--- config.mk ---
export PLATFORM = asap7
export DESIGN_NAME = flag_branch_unit
export DESIGN_NICKNAME = d
export VERILOG_FILES = /design/src/rtl/flag_branch_unit.sv
export SDC_FILE = /design/constraint.sdc
export NUM_CORES = 1
export LEC_CHECK = 0
export BUFFER_PORTS_ARGS = -buffer_cell BUFx4_ASAP7_75t_R
export CAP_MARGIN = 0
export CELL_PAD_IN_SITES_DETAIL_PLACEMENT = 0
export CELL_PAD_IN_SITES_GLOBAL_PLACEMENT = 1
export CORE_ASPECT_RATIO = 0.5
export CORE_MARGIN = 1
export CORE_UTILIZATION = 45
export CORNER = BC
export CTS_BUF_LIST = BUFx16f_ASAP7_75t_R
export CTS_CLUSTER_SIZE = 25
export DETAILED_ROUTE_END_ITERATION = 16
export PLACE_DENSITY = 0.95
export SYNTH_ARGS = -nofsm -noshare
export SYNTH_HDL_FRONTEND = slang
export SYNTH_SLANG_ARGS = --single-unit
--- constraint.sdc ---
# times in ps, capacitances in fF
create_clock -name clk -period 530 [get_ports clk]
set_input_delay 106 -clock clk [delete_from_list [all_inputs] [get_ports clk]]
set_output_delay 106 -clock clk [all_outputs]
set_load 5 [all_outputs]
--- src/rtl/flag_branch_unit.sv ---
// Flag register, branch condition evaluation and program counter sequencing.
// A taken branch redirects the pc and spends one FLUSH cycle before resuming.
module flag_branch_unit (
  input  logic        clk,
  input  logic        rst,
  input  logic        stall,
  input  logic        flagWrite,
  input  logic        carryFlag,
  input  logic        zFlag,
  input  logic        signFlag,
  input  logic        overflowFlag,
  input  logic        brValid,
  input  logic [3:0]  brCode,
  input  logic [31:0] brTarget,
  input  logic [31:0] regVal,
  output logic [31:0] pc,
  output logic        flush,
  output logic        linkWrite,
  output logic [31:0] linkAddr,
  output logic [3:0]  flagsOut,
  output logic        illegal
);

  typedef enum logic {
    RUN,
    FLUSH
  } stateT;

  localparam logic [3:0] CODE_CALL = 4'd10;

  stateT       state;
  logic        condTrue;
  logic        codeLegal;
  logic        taken;
  logic [31:0] pcPlus4;
  logic        unusedTargetBits;

  // Stored flag layout is {C,Z,S,V}; conditions see only the registered
  // copy, so a flagWrite in the same cycle does not influence the branch.
  always_comb begin
    condTrue  = 1'b0;
    codeLegal = 1'b1;
    case (brCode)
      4'd0:    condTrue = 1'b1;
      4'd1:    condTrue = regVal[31];
      4'd2:    condTrue = (regVal == 32'd0);
      4'd3:    condTrue = (regVal != 32'd0);
      4'd4:    condTrue = flagsOut[3];
      4'd5:    condTrue = ~flagsOut[3];
      4'd6:    condTrue = flagsOut[1];
      4'd7:    condTrue = ~flagsOut[1];
      4'd8:    condTrue = flagsOut[0];
      4'd9:    condTrue = ~flagsOut[0];
      4'd10:   condTrue = 1'b1;
      4'd11:   condTrue = 1'b1;
      default: codeLegal = 1'b0;
    endcase
  end

  assign taken            = brValid & codeLegal & condTrue;
  assign pcPlus4          = pc + 32'd4;
  assign unusedTargetBits = ^brTarget[1:0];

  // Pulses default low every unstalled cycle; only a RUN-state decision can
  // raise them, and RUN is always followed by FLUSH after a taken branch.
  always_ff @(posedge clk or posedge rst) begin
    if (rst) begin
      state     <= RUN;
      pc        <= 32'd0;
      flagsOut  <= 4'd0;
      flush     <= 1'b0;
      linkWrite <= 1'b0;
      linkAddr  <= 32'd0;
      illegal   <= 1'b0;
    end else if (stall) begin
      flush     <= 1'b0;
      linkWrite <= 1'b0;
      illegal   <= 1'b0;
    end else begin
      case (state)
        RUN: begin
          flush     <= taken;
          linkWrite <= taken && (brCode == CODE_CALL);
          illegal   <= brValid & ~codeLegal;
          if (flagWrite)
            flagsOut <= {carryFlag, zFlag, signFlag, overflowFlag};
          if (taken) begin
            pc    <= {brTarget[31:2], 2'b00};
            state <= FLUSH;
            if (brCode == CODE_CALL)
              linkAddr <= pcPlus4;
          end else begin
            pc <= pcPlus4;
          end
        end
        FLUSH: begin
          pc        <= pcPlus4;
          flush     <= 1'b0;
          linkWrite <= 1'b0;
          illegal   <= 1'b0;
          state     <= RUN;
        end
      endcase
    end
  end

endmodule
==> results of run 1 <==
## flip-flops by register name, indices dropped and copies added (netlist names)
signal     count
linkAddr      30
pc            30
flagsOut       4
flush          1
illegal        1
linkWrite      1
state          1
## critical path, delay by kind of cell
family | cells | cell delay [ps]
buffers and inverters | 1 | 16
XOR/XNOR | 1 | 20
AO/OA/AOI/OAI | 2 | 63
AND/OR/NAND/NOR | 4 | 143
## cell type report
class / instances / share of cell area
multi-input cells: 309 / 0.390
flip-flops and latches: 68 / 0.300
repair buffers: 145 / 0.172
inverters: 79 / 0.0406
tie cells: 72 / 0.0367
clock buffers: 9 / 0.0336
well taps: 62 / 0.0211
clock inverters: 7 / 0.00611
## cell usage in the layout, fill, tap and decap left out, types with 10 or more instances in the layout
cell type    count
AND2x2          16
AO221x1         14
AO22x1          16
BUFx4          141
DFFASRHQNx1     68
INVx1           78
NAND2x1         32
NOR2x1          14
OA211x2         18
OA21x2          15
OAI21x1         24
OR2x2           10
OR3x1           32
OR4x1           58
TIEHIx1         68
XNOR2x2         10
## metrics by stage
stage	instances	instance area, um2	worst slack [ps]
2_1_floorplan	571	69.7	208
3_3_place_gp	735	82.5	155
3_5_place_dp	735	82.5	154
4_1_cts	751	85.9	190
5_1_grt	751	85.9	182
6_report	751	85.9	183
## Yosys cell counts, types with 6 or more instances
cell type,n,area [um2]
AND2x2,16,1.40
AND4x1,9,0.919
AO21x1,8,0.700
AO221x1,14,2.04
AO22x1,16,2.10
AOI211x1,6,1.05
BUFx2,30,2.19
BUFx6f,6,0.875
DFFASRHQNx1,68,25.8
INVx1,78,3.41
NAND2x1,32,2.80
NOR2x1,14,1.22
OA211x2,18,2.10
OA21x2,15,1.53
OAI21x1,24,2.80
OR2x2,10,0.875
OR3x1,32,2.80
OR4x1,58,5.92
OR5x1,8,0.933
XNOR2x2,10,1.60
## power by group through the flow
stage	clock [mW]	sequential, mW	combinational (mW)
finish	0.255	0.252	0.324
CTS	0.256	0.252	0.325
global placement	0	0.254	0.323
global route	0.263	0.255	0.336
floorplan	0	0.247	0.235
detailed placement	0	0.255	0.324
## routing by layer
metal	share of wire	vias to the layer above	global-route usage	routed length (um)
M7	0	-	0	0
M6	0	0	0	0
M5	0.067	0	0.0383	107
M4	0.13	127	0.0376	203
M3	0.46	454	0.185	743
M2	0.34	2976	0.210	546
M1	-	2055	-	-
## logic make-up after synthesis
logic type	after synthesis	synth area share
compound gates	109	0.205
xor+xnor	14	0.0344
buf+inv	122	0.109
flops	68	0.387
other cells	2	0.00131
simple gates	186	0.264
## path summary, 6_finish.rpt
kind / endpoint / slack [ps]
worst max register to register: linkAddr[31] / 223
min in group asynchronous: linkAddr[18] / 122
worst max-delay path: linkAddr[24] / 183
worst min register to register: linkAddr[31] / 38
max in group asynchronous: linkAddr[15] / 355
worst min-delay path: linkAddr[31] / 38
==> metrics.txt, run 1 <==
status=finished, final reports clean; Worst Hold Class=flip-flop to flip-flop; Synth Cell Area=66.6 um2; final setup fails=0; Reg power frac=0.303; Yosys Warn Count=1; Final Max Tran Viols=0; combinational power share=0.390; Post-CTS Setup Bufs=0; vias=5612; CP Cell Sequence=BUFx4 -> OR4x1 -> OR5x1 -> OR4x1 -> XNOR2x1 -> OA21x2 -> OR4x1 -> OAI21x1; fraction of layout cells with a size suffix above 1=0.344; Final #Nets=761; crit path launch=regVal[4]; critical path startpoint category=primary input; Hold WS=38.0 ps; Hold Path Depth=1; H-tree levels=3; switching pwr=307 uW; Core Area=144 um2; Internal Power=524 uW; Root Buffer=BUFx16f; Worst Skew=2.95 ps; io pins=148; Final Util=0.597; Hold Fails Final Rpt=0; # diodes=0; RSZ-0062 raised after global routing=no; Die Span X=19.2 um; Worst Setup End Kind=flip-flop; Crit-path slowest cell=OA21x2; global-route wire length before repair=2470 um; Antenna Nets Post-Route=0; Pwr Total=831 uW; setup_tns=0 ps; sequential cell area=25.8 um2; largest net degree at the start of global routing=69; drt total wl=1600 um; CTS tree=done; Worst-Margin Slew=235 ps; min Tclk post-route=347 ps; initial core utilization=0.463; flop and latch count out of synthesis=68; Clock Power Share=0.306; Tcrit/Tclk final=0.655; MaxCap Viol Count=0; cts-stage hold buffer count=0; HP Start=linkAddr[31]; footprint of the multi-input gates=33.5 um2; post-DR wirelength/cell=2.13 um; fraction of the yosys area taken by sequential cells=0.387; crit-path max cell delay=56 ps; Synth Flop Type=DFFASRHQNx1; fill cell count=769; CP most frequent cell=OR4x1; CP arrival=367 ps; slew margin rel.=0.266; First-pass DRT Iterations=4; Peak Freq=2880 MHz; Crit path required time=550 ps; vias in the first global route=5120; gr usage total=0.0958; pwr/cell area=9680 nW/um2; Die Span Y=10.6 um; WS Path Type=primary input to flip-flop; R2R depth=7; post_cts resized=0; Clock Latency Late Sink=37 ps; clock tree buffer depth=2; number of buffers created by CTS=9; CP Max Fanout=47; Sw Ratio=0.370; clock transition at the registers of the reported paths=8 ps; Async S/R FF share, synth=1.00; synth-to-layout area growth=28.9%; leak pwr=47.7 nW; Synth Area per Inst=0.133 um2; Reg-to-Reg Start=pc[2]; DIE AREA=204 um2; Clock Sinks=68; final routed DRC violation total=0; total gr overflow=0; gpl congestion=0.560; post-DP HPWL=1150 um; VDD IR-drop max=0.00328 V; Cell variety after synth=35; Via density=7.47; # port buffers=141; FP Rows=31; drt initial violations=126; cells after synthesis=501
Note: power is estimated with default switching activity, not from simulation.
==> run 2: changes to the inputs <==
Settings changed: CORE_UTILIZATION 45 to 38, PLACE_DENSITY 0.95 to 0.88.
Clock period 530 ps to 315 ps, I/O delays scaled along.
==> run 2 against run 1 <==
  * Hold slack improved by 0.13 ps
  * Via count grew 1.0%
  * Cell count up 2.3%
  * Global-route usage fell by 0.81 points
  * Setup slack got worse by 150 ps
  * Critical path type is now flip-flop to flip-flop
  * Critical endpoint is now linkAddr[31]
==> metrics.txt, run 2 (same netlist as run 1, synthesis figures left out) <==
synth-to-layout area growth=31.1%; Die Span Y=11.4 um; leak pwr=49.0 nW; Hold Fails Final Rpt=0; min Tclk post-route=285 ps; initial core utilization=0.388; R2R depth=7; non-filler instance count after layout=768; Setup WS post-layout=30.2 ps; vias=5670; Root Buffer=BUFx16f; First-pass DRT Iterations=5; final setup fails=0; post-DP HPWL=1270 um; WS Path Type=flip-flop to flip-flop; largest registers=linkAddr x30, pc x30, flagsOut x4; Crit path required time=338 ps; Crit-path slowest cell=DFFASRHQNx1; number of buffers created by CTS=9; Final Max Tran Viols=0; critical path startpoint category=flip-flop; setup_tns=0 ps; MaxCap Viol Count=0; Crit path depth=7; gpl congestion=0.567; DIE AREA=235 um2; combinational power share=0.398; commonest non-fill, non-tap cells in the layout=141 x BUFx4, 78 x INVx1, 68 x DFFASRHQNx1, 68 x TIEHIx1, 58 x OR4x1; Die Span X=20.7 um; clock tree buffer depth=2; Worst Path Buf+Inv=0; dpl cell area=83.9 um2; crit-path max cell delay=53 ps; Antenna Nets Post-Route=0; switching pwr=524 uW; pwr/cell area=16200 nW/um2; Final #Nets=772; io pins=148; H-tree levels=3; CTS tree=done; Core Area=172 um2; Worst Hold Class=flip-flop to flip-flop; CP arrival=308 ps; vias in the first global route=5245; Clock Latency Late Sink=37 ps; CP most frequent cell=OR3x1; Worst Skew=3.05 ps; RSZ-0062 raised after global routing=no; CP Cell Sequence=OR3x1 -> OR5x1 -> OR4x2 -> OR3x1 -> XNOR2x1 -> OR4x1 -> OAI21x1; commonest non-fill, non-tap cell in the layout=BUFx4; Tcrit/Tclk final=0.904; Sw Ratio=0.371; Worst-Margin Slew=140 ps; post-DR wirelength/cell=2.24 um; Hold Path Depth=1; Crit path max-delay family=simple AND/OR/NAND/NOR gates; post_cts resized=0; cts-stage hold buffer count=0; # port buffers=141; global-route wire length before repair=2620 um; Post-CTS Setup Bufs=0; Clock Power Share=0.305; Hold WS=38.1 ps; Via density=7.38; Worst Setup End Kind=flip-flop; placed cells=752; final routed DRC violation total=0; largest net degree at the start of global routing=51; Clock Sinks=68; FP Rows=34; VDD IR-drop max=0.00555 V; pre-CTS setup slack=10.7 ps; Peak Freq=3510 MHz; gr usage total=0.0876; total gr overflow=0; drt total wl=1720 um; design area=87.3 um2; slew margin rel.=0.561; clock transition at the registers of the reported paths=9 ps; CP Max Fanout=6; Reg power frac=0.297; Internal Power=889 uW; fraction of layout cells with a size suffix above 1=0.354; drt initial violations=166; status=finished, final reports clean; # diodes=0
run 2: metal layers:
metal | GRT usage | routed length [um] | vias up
M7 | 0 | 0 | -
M2 | 0.197 | 617 | 3018
M1 | - | - | 2080
M5 | 0.0244 | 83 | 0
M6 | 0 | 0 | 0
M4 | 0.0330 | 227 | 102
M3 | 0.173 | 796 | 470
run 2: worst paths after layout:
kind	start	to	slack, ps
max	pc[12]	linkAddr[31]	30
min	linkAddr[11]	linkAddr[11]	38
max reg2reg	pc[12]	linkAddr[31]	30
min reg2reg	linkAddr[11]	linkAddr[11]	38
max in group asynchronous	rst	pc[22]	170
min in group asynchronous	rst	linkAddr[23]	61
run 2: worst reg2reg max path, stage delays in order, from the launching register on:
cell	delay, ps
DFFASRHQNx1	53
OR3x1	30
OR5x1	47
OR4x2	46
OR3x1	33
XNOR2x1	23
OR4x1	31
OAI21x1	7
run 2: metrics by stage:
step / total power, mW / util
after global placement: 0.981 / 0.489
after global routing: 1.45 / 0.509
after floorplan: 0.810 / -
after CTS: 1.42 / 0.509
after detailed placement: 0.986 / 0.489
final: 1.41 / 0.509
run 2: final cells by class:
class | instances | area (um2)
clock buffers | 9 | 2.89
well taps | 68 | 1.98
repair buffers | 156 | 16.0
flip-flops and latches | 68 | 25.8
multi-input cells | 309 | 33.5
clock inverters | 7 | 0.525
inverters | 79 | 3.48
tie cells | 72 | 3.15
fillers | 900 | 84.2
run 2: power by group through the flow:
| stage | combinational [mW] | clock, mW | sequential, mW |
|---|---|---|---|
| after floorplan | 0.395 | 0 | 0.415 |
| after global placement | 0.559 | 0 | 0.422 |
| after detailed placement | 0.562 | 0 | 0.423 |
| after CTS | 0.563 | 0.432 | 0.420 |
| after global routing | 0.582 | 0.442 | 0.424 |
| final | 0.562 | 0.431 | 0.420 |
==> run 3: changes to the inputs <==
Settings changed: GPL_ROUTABILITY_DRIVEN set to 0, PLACE_DENSITY 0.88 to not set, PLACE_DENSITY_LB_ADDON set to 0.25.
==> run 3 against run 2 <==
  * Critical path depth is the same
  * Utilization grew 0.15 points
  * Sequential share of layout area shrank 0.089 points
  * Non-clock buffer count grew 3
  * Clock skew grew 0.78 ps
  * Cell count grew 0.39%
==> metrics.txt, run 3 (same netlist as run 1, synthesis figures left out) <==
status=finished, final reports clean; GR peak layer=M2; H-tree levels=3; post_cts resized=0; Die Span X=20.7 um; Clock Power Share=0.305; Worst Setup EP=linkAddr[31]; Reg-to-Reg Start=pc[12]; Worst Skew=3.82 ps; largest registers=linkAddr x30, pc x30, flagsOut x4; number of buffers created by CTS=9; pwr/cell area=16200 nW/um2; R2R Path End=linkAddr[31]; crit path launch=pc[12]; leak pwr=49.3 nW; # port buffers=141; slew margin rel.=0.512; Reg power frac=0.295; switching pwr=527 uW; First-pass DRT Iterations=4; global-route wire length before repair=2600 um; footprint of the multi-input gates=33.5 um2; Worst Setup End Kind=flip-flop; Core Area=172 um2; FP Rows=34; DIE AREA=235 um2; # diodes=0; Peak Freq=3540 MHz; Tcrit/Tclk final=0.896; vias in the first global route=4985; Die Span Y=11.4 um; Clock Sinks=68; non-filler instance count after layout=771; CTS tree=done; CP Max Fanout=6; commonest non-fill, non-tap cells in the layout=141 x BUFx4, 78 x INVx1, 68 x DFFASRHQNx1, 68 x TIEHIx1, 58 x OR4x1; Pwr Total=1.42 mW; clock transition at the registers of the reported paths=11 ps; Root Buffer=BUFx16f; Antenna Nets Post-Route=0; Hold Fails Final Rpt=0; largest net degree at the start of global routing=41; Internal Power=890 uW; fill cell count=976; final setup fails=0; Worst-Margin Slew=156 ps; Post-CTS Setup Bufs=0; commonest non-fill, non-tap cell in the layout=BUFx4; io pins=148; cts-stage hold buffer count=0; Final #Nets=775; synth-to-layout area growth=31.5%; min Tclk post-route=282 ps; Crit path required time=336 ps; Hold WS=38.1 ps; placed cells=755; Crit-path slowest cell=DFFASRHQNx1; sequential cell area=25.8 um2; crit-path max cell delay=53 ps; RSZ-0062 raised after global routing=no; post-DR wirelength/cell=2.22 um; WS Path Type=flip-flop to flip-flop; Clock Latency Late Sink=38 ps; initial core utilization=0.388; GR Layer Usage M4=0.0373; GR Util M3=0.145; critical path startpoint category=flip-flop; CP arrival=303 ps; clock tree buffer depth=2; drt total wl=1710 um; combinational power share=0.400; R2R depth=7; vias=5535; M2 Resource Use GR=0.228; CP Cell Sequence=OR3x1 -> OR5x1 -> OR4x2 -> OR3x1 -> XNOR2x1 -> OR4x1 -> OAI21x1; setup_tns=0 ps; VDD IR-drop max=0.00625 V; Worst Hold Class=flip-flop to flip-flop; fraction of layout cells with a size suffix above 1=0.357; Via density=7.18; Final Util=0.511; total gr overflow=0; Sw Ratio=0.372; post-DP HPWL=1290 um; CP most frequent cell=OR3x1; drt initial violations=106; MaxCap Viol Count=0; Hold Path Depth=1; Final Max Tran Viols=0; gr usage total=0.0877; r2r setup slk=33 ps; final routed DRC violation total=0
run 3: changes by cell type in the layout (fill, tap and decap cells not counted):
| cell | delta |
|---|---|
| INVx3 | -1 |
| INVx2 | +1 |
| INVx5 | +1 |
| BUFx3 | +3 |
| INVx4 | -1 |
run 3: worst max-delay path: cells and delay by family (launching register included):
kind,cells,cell delay [ps]
AOI/OAI and AO/OA,1,7
xor gates and xnor gates,1,21
DFF,1,53
and+or+nand+nor,5,181
run 3: metrics by stage:
step | instance area, um2 | setup slack (ps)
6_report | 87.6 | 32.8
5_1_grt | 87.6 | 26.7
4_1_cts | 87.6 | 34.7
3_5_place_dp | 84.2 | 11.2
3_3_place_gp | 84.2 | 11.9
2_1_floorplan | 69.7 | 35.6
run 3: how the worst min path moves through the flow:
stage	to	startpoint	slack [ps]
after floorplan	linkAddr[17]	linkAddr[17]	37
after global placement	linkAddr[12]	linkAddr[12]	38
after detailed placement	linkAddr[12]	linkAddr[12]	38
after CTS	linkAddr[12]	linkAddr[12]	38
after global routing	linkAddr[21]	linkAddr[21]	39
final	linkAddr[13]	linkAddr[13]	38
run 3: area by class of cell:
type | count | area share
clock inverter | 7 | 0.00599
sequential | 68 | 0.294
timing repair buffer | 159 | 0.186
inverter | 79 | 0.0398
multi-input combinational | 309 | 0.383
tap | 68 | 0.0226
tie | 72 | 0.0360
clock buffer | 9 | 0.0330
run 3: routing by layer:
layer / wire [um] / vias to the layer above
M5: 62 / 0
M1: - / 2085
M2: 772 / 3028
M3: 694 / 349
M6: 0 / 0
M7: 0 / -
M4: 183 / 73
run 3: power groups by stage:
stage | sequential (mW) | combinational, mW | clock (mW)
detailed placement | 0.423 | 0.568 | 0
CTS | 0.419 | 0.569 | 0.435
global route | 0.423 | 0.588 | 0.446
finish | 0.418 | 0.567 | 0.432
floorplan | 0.415 | 0.395 | 0
global placement | 0.423 | 0.567 | 0
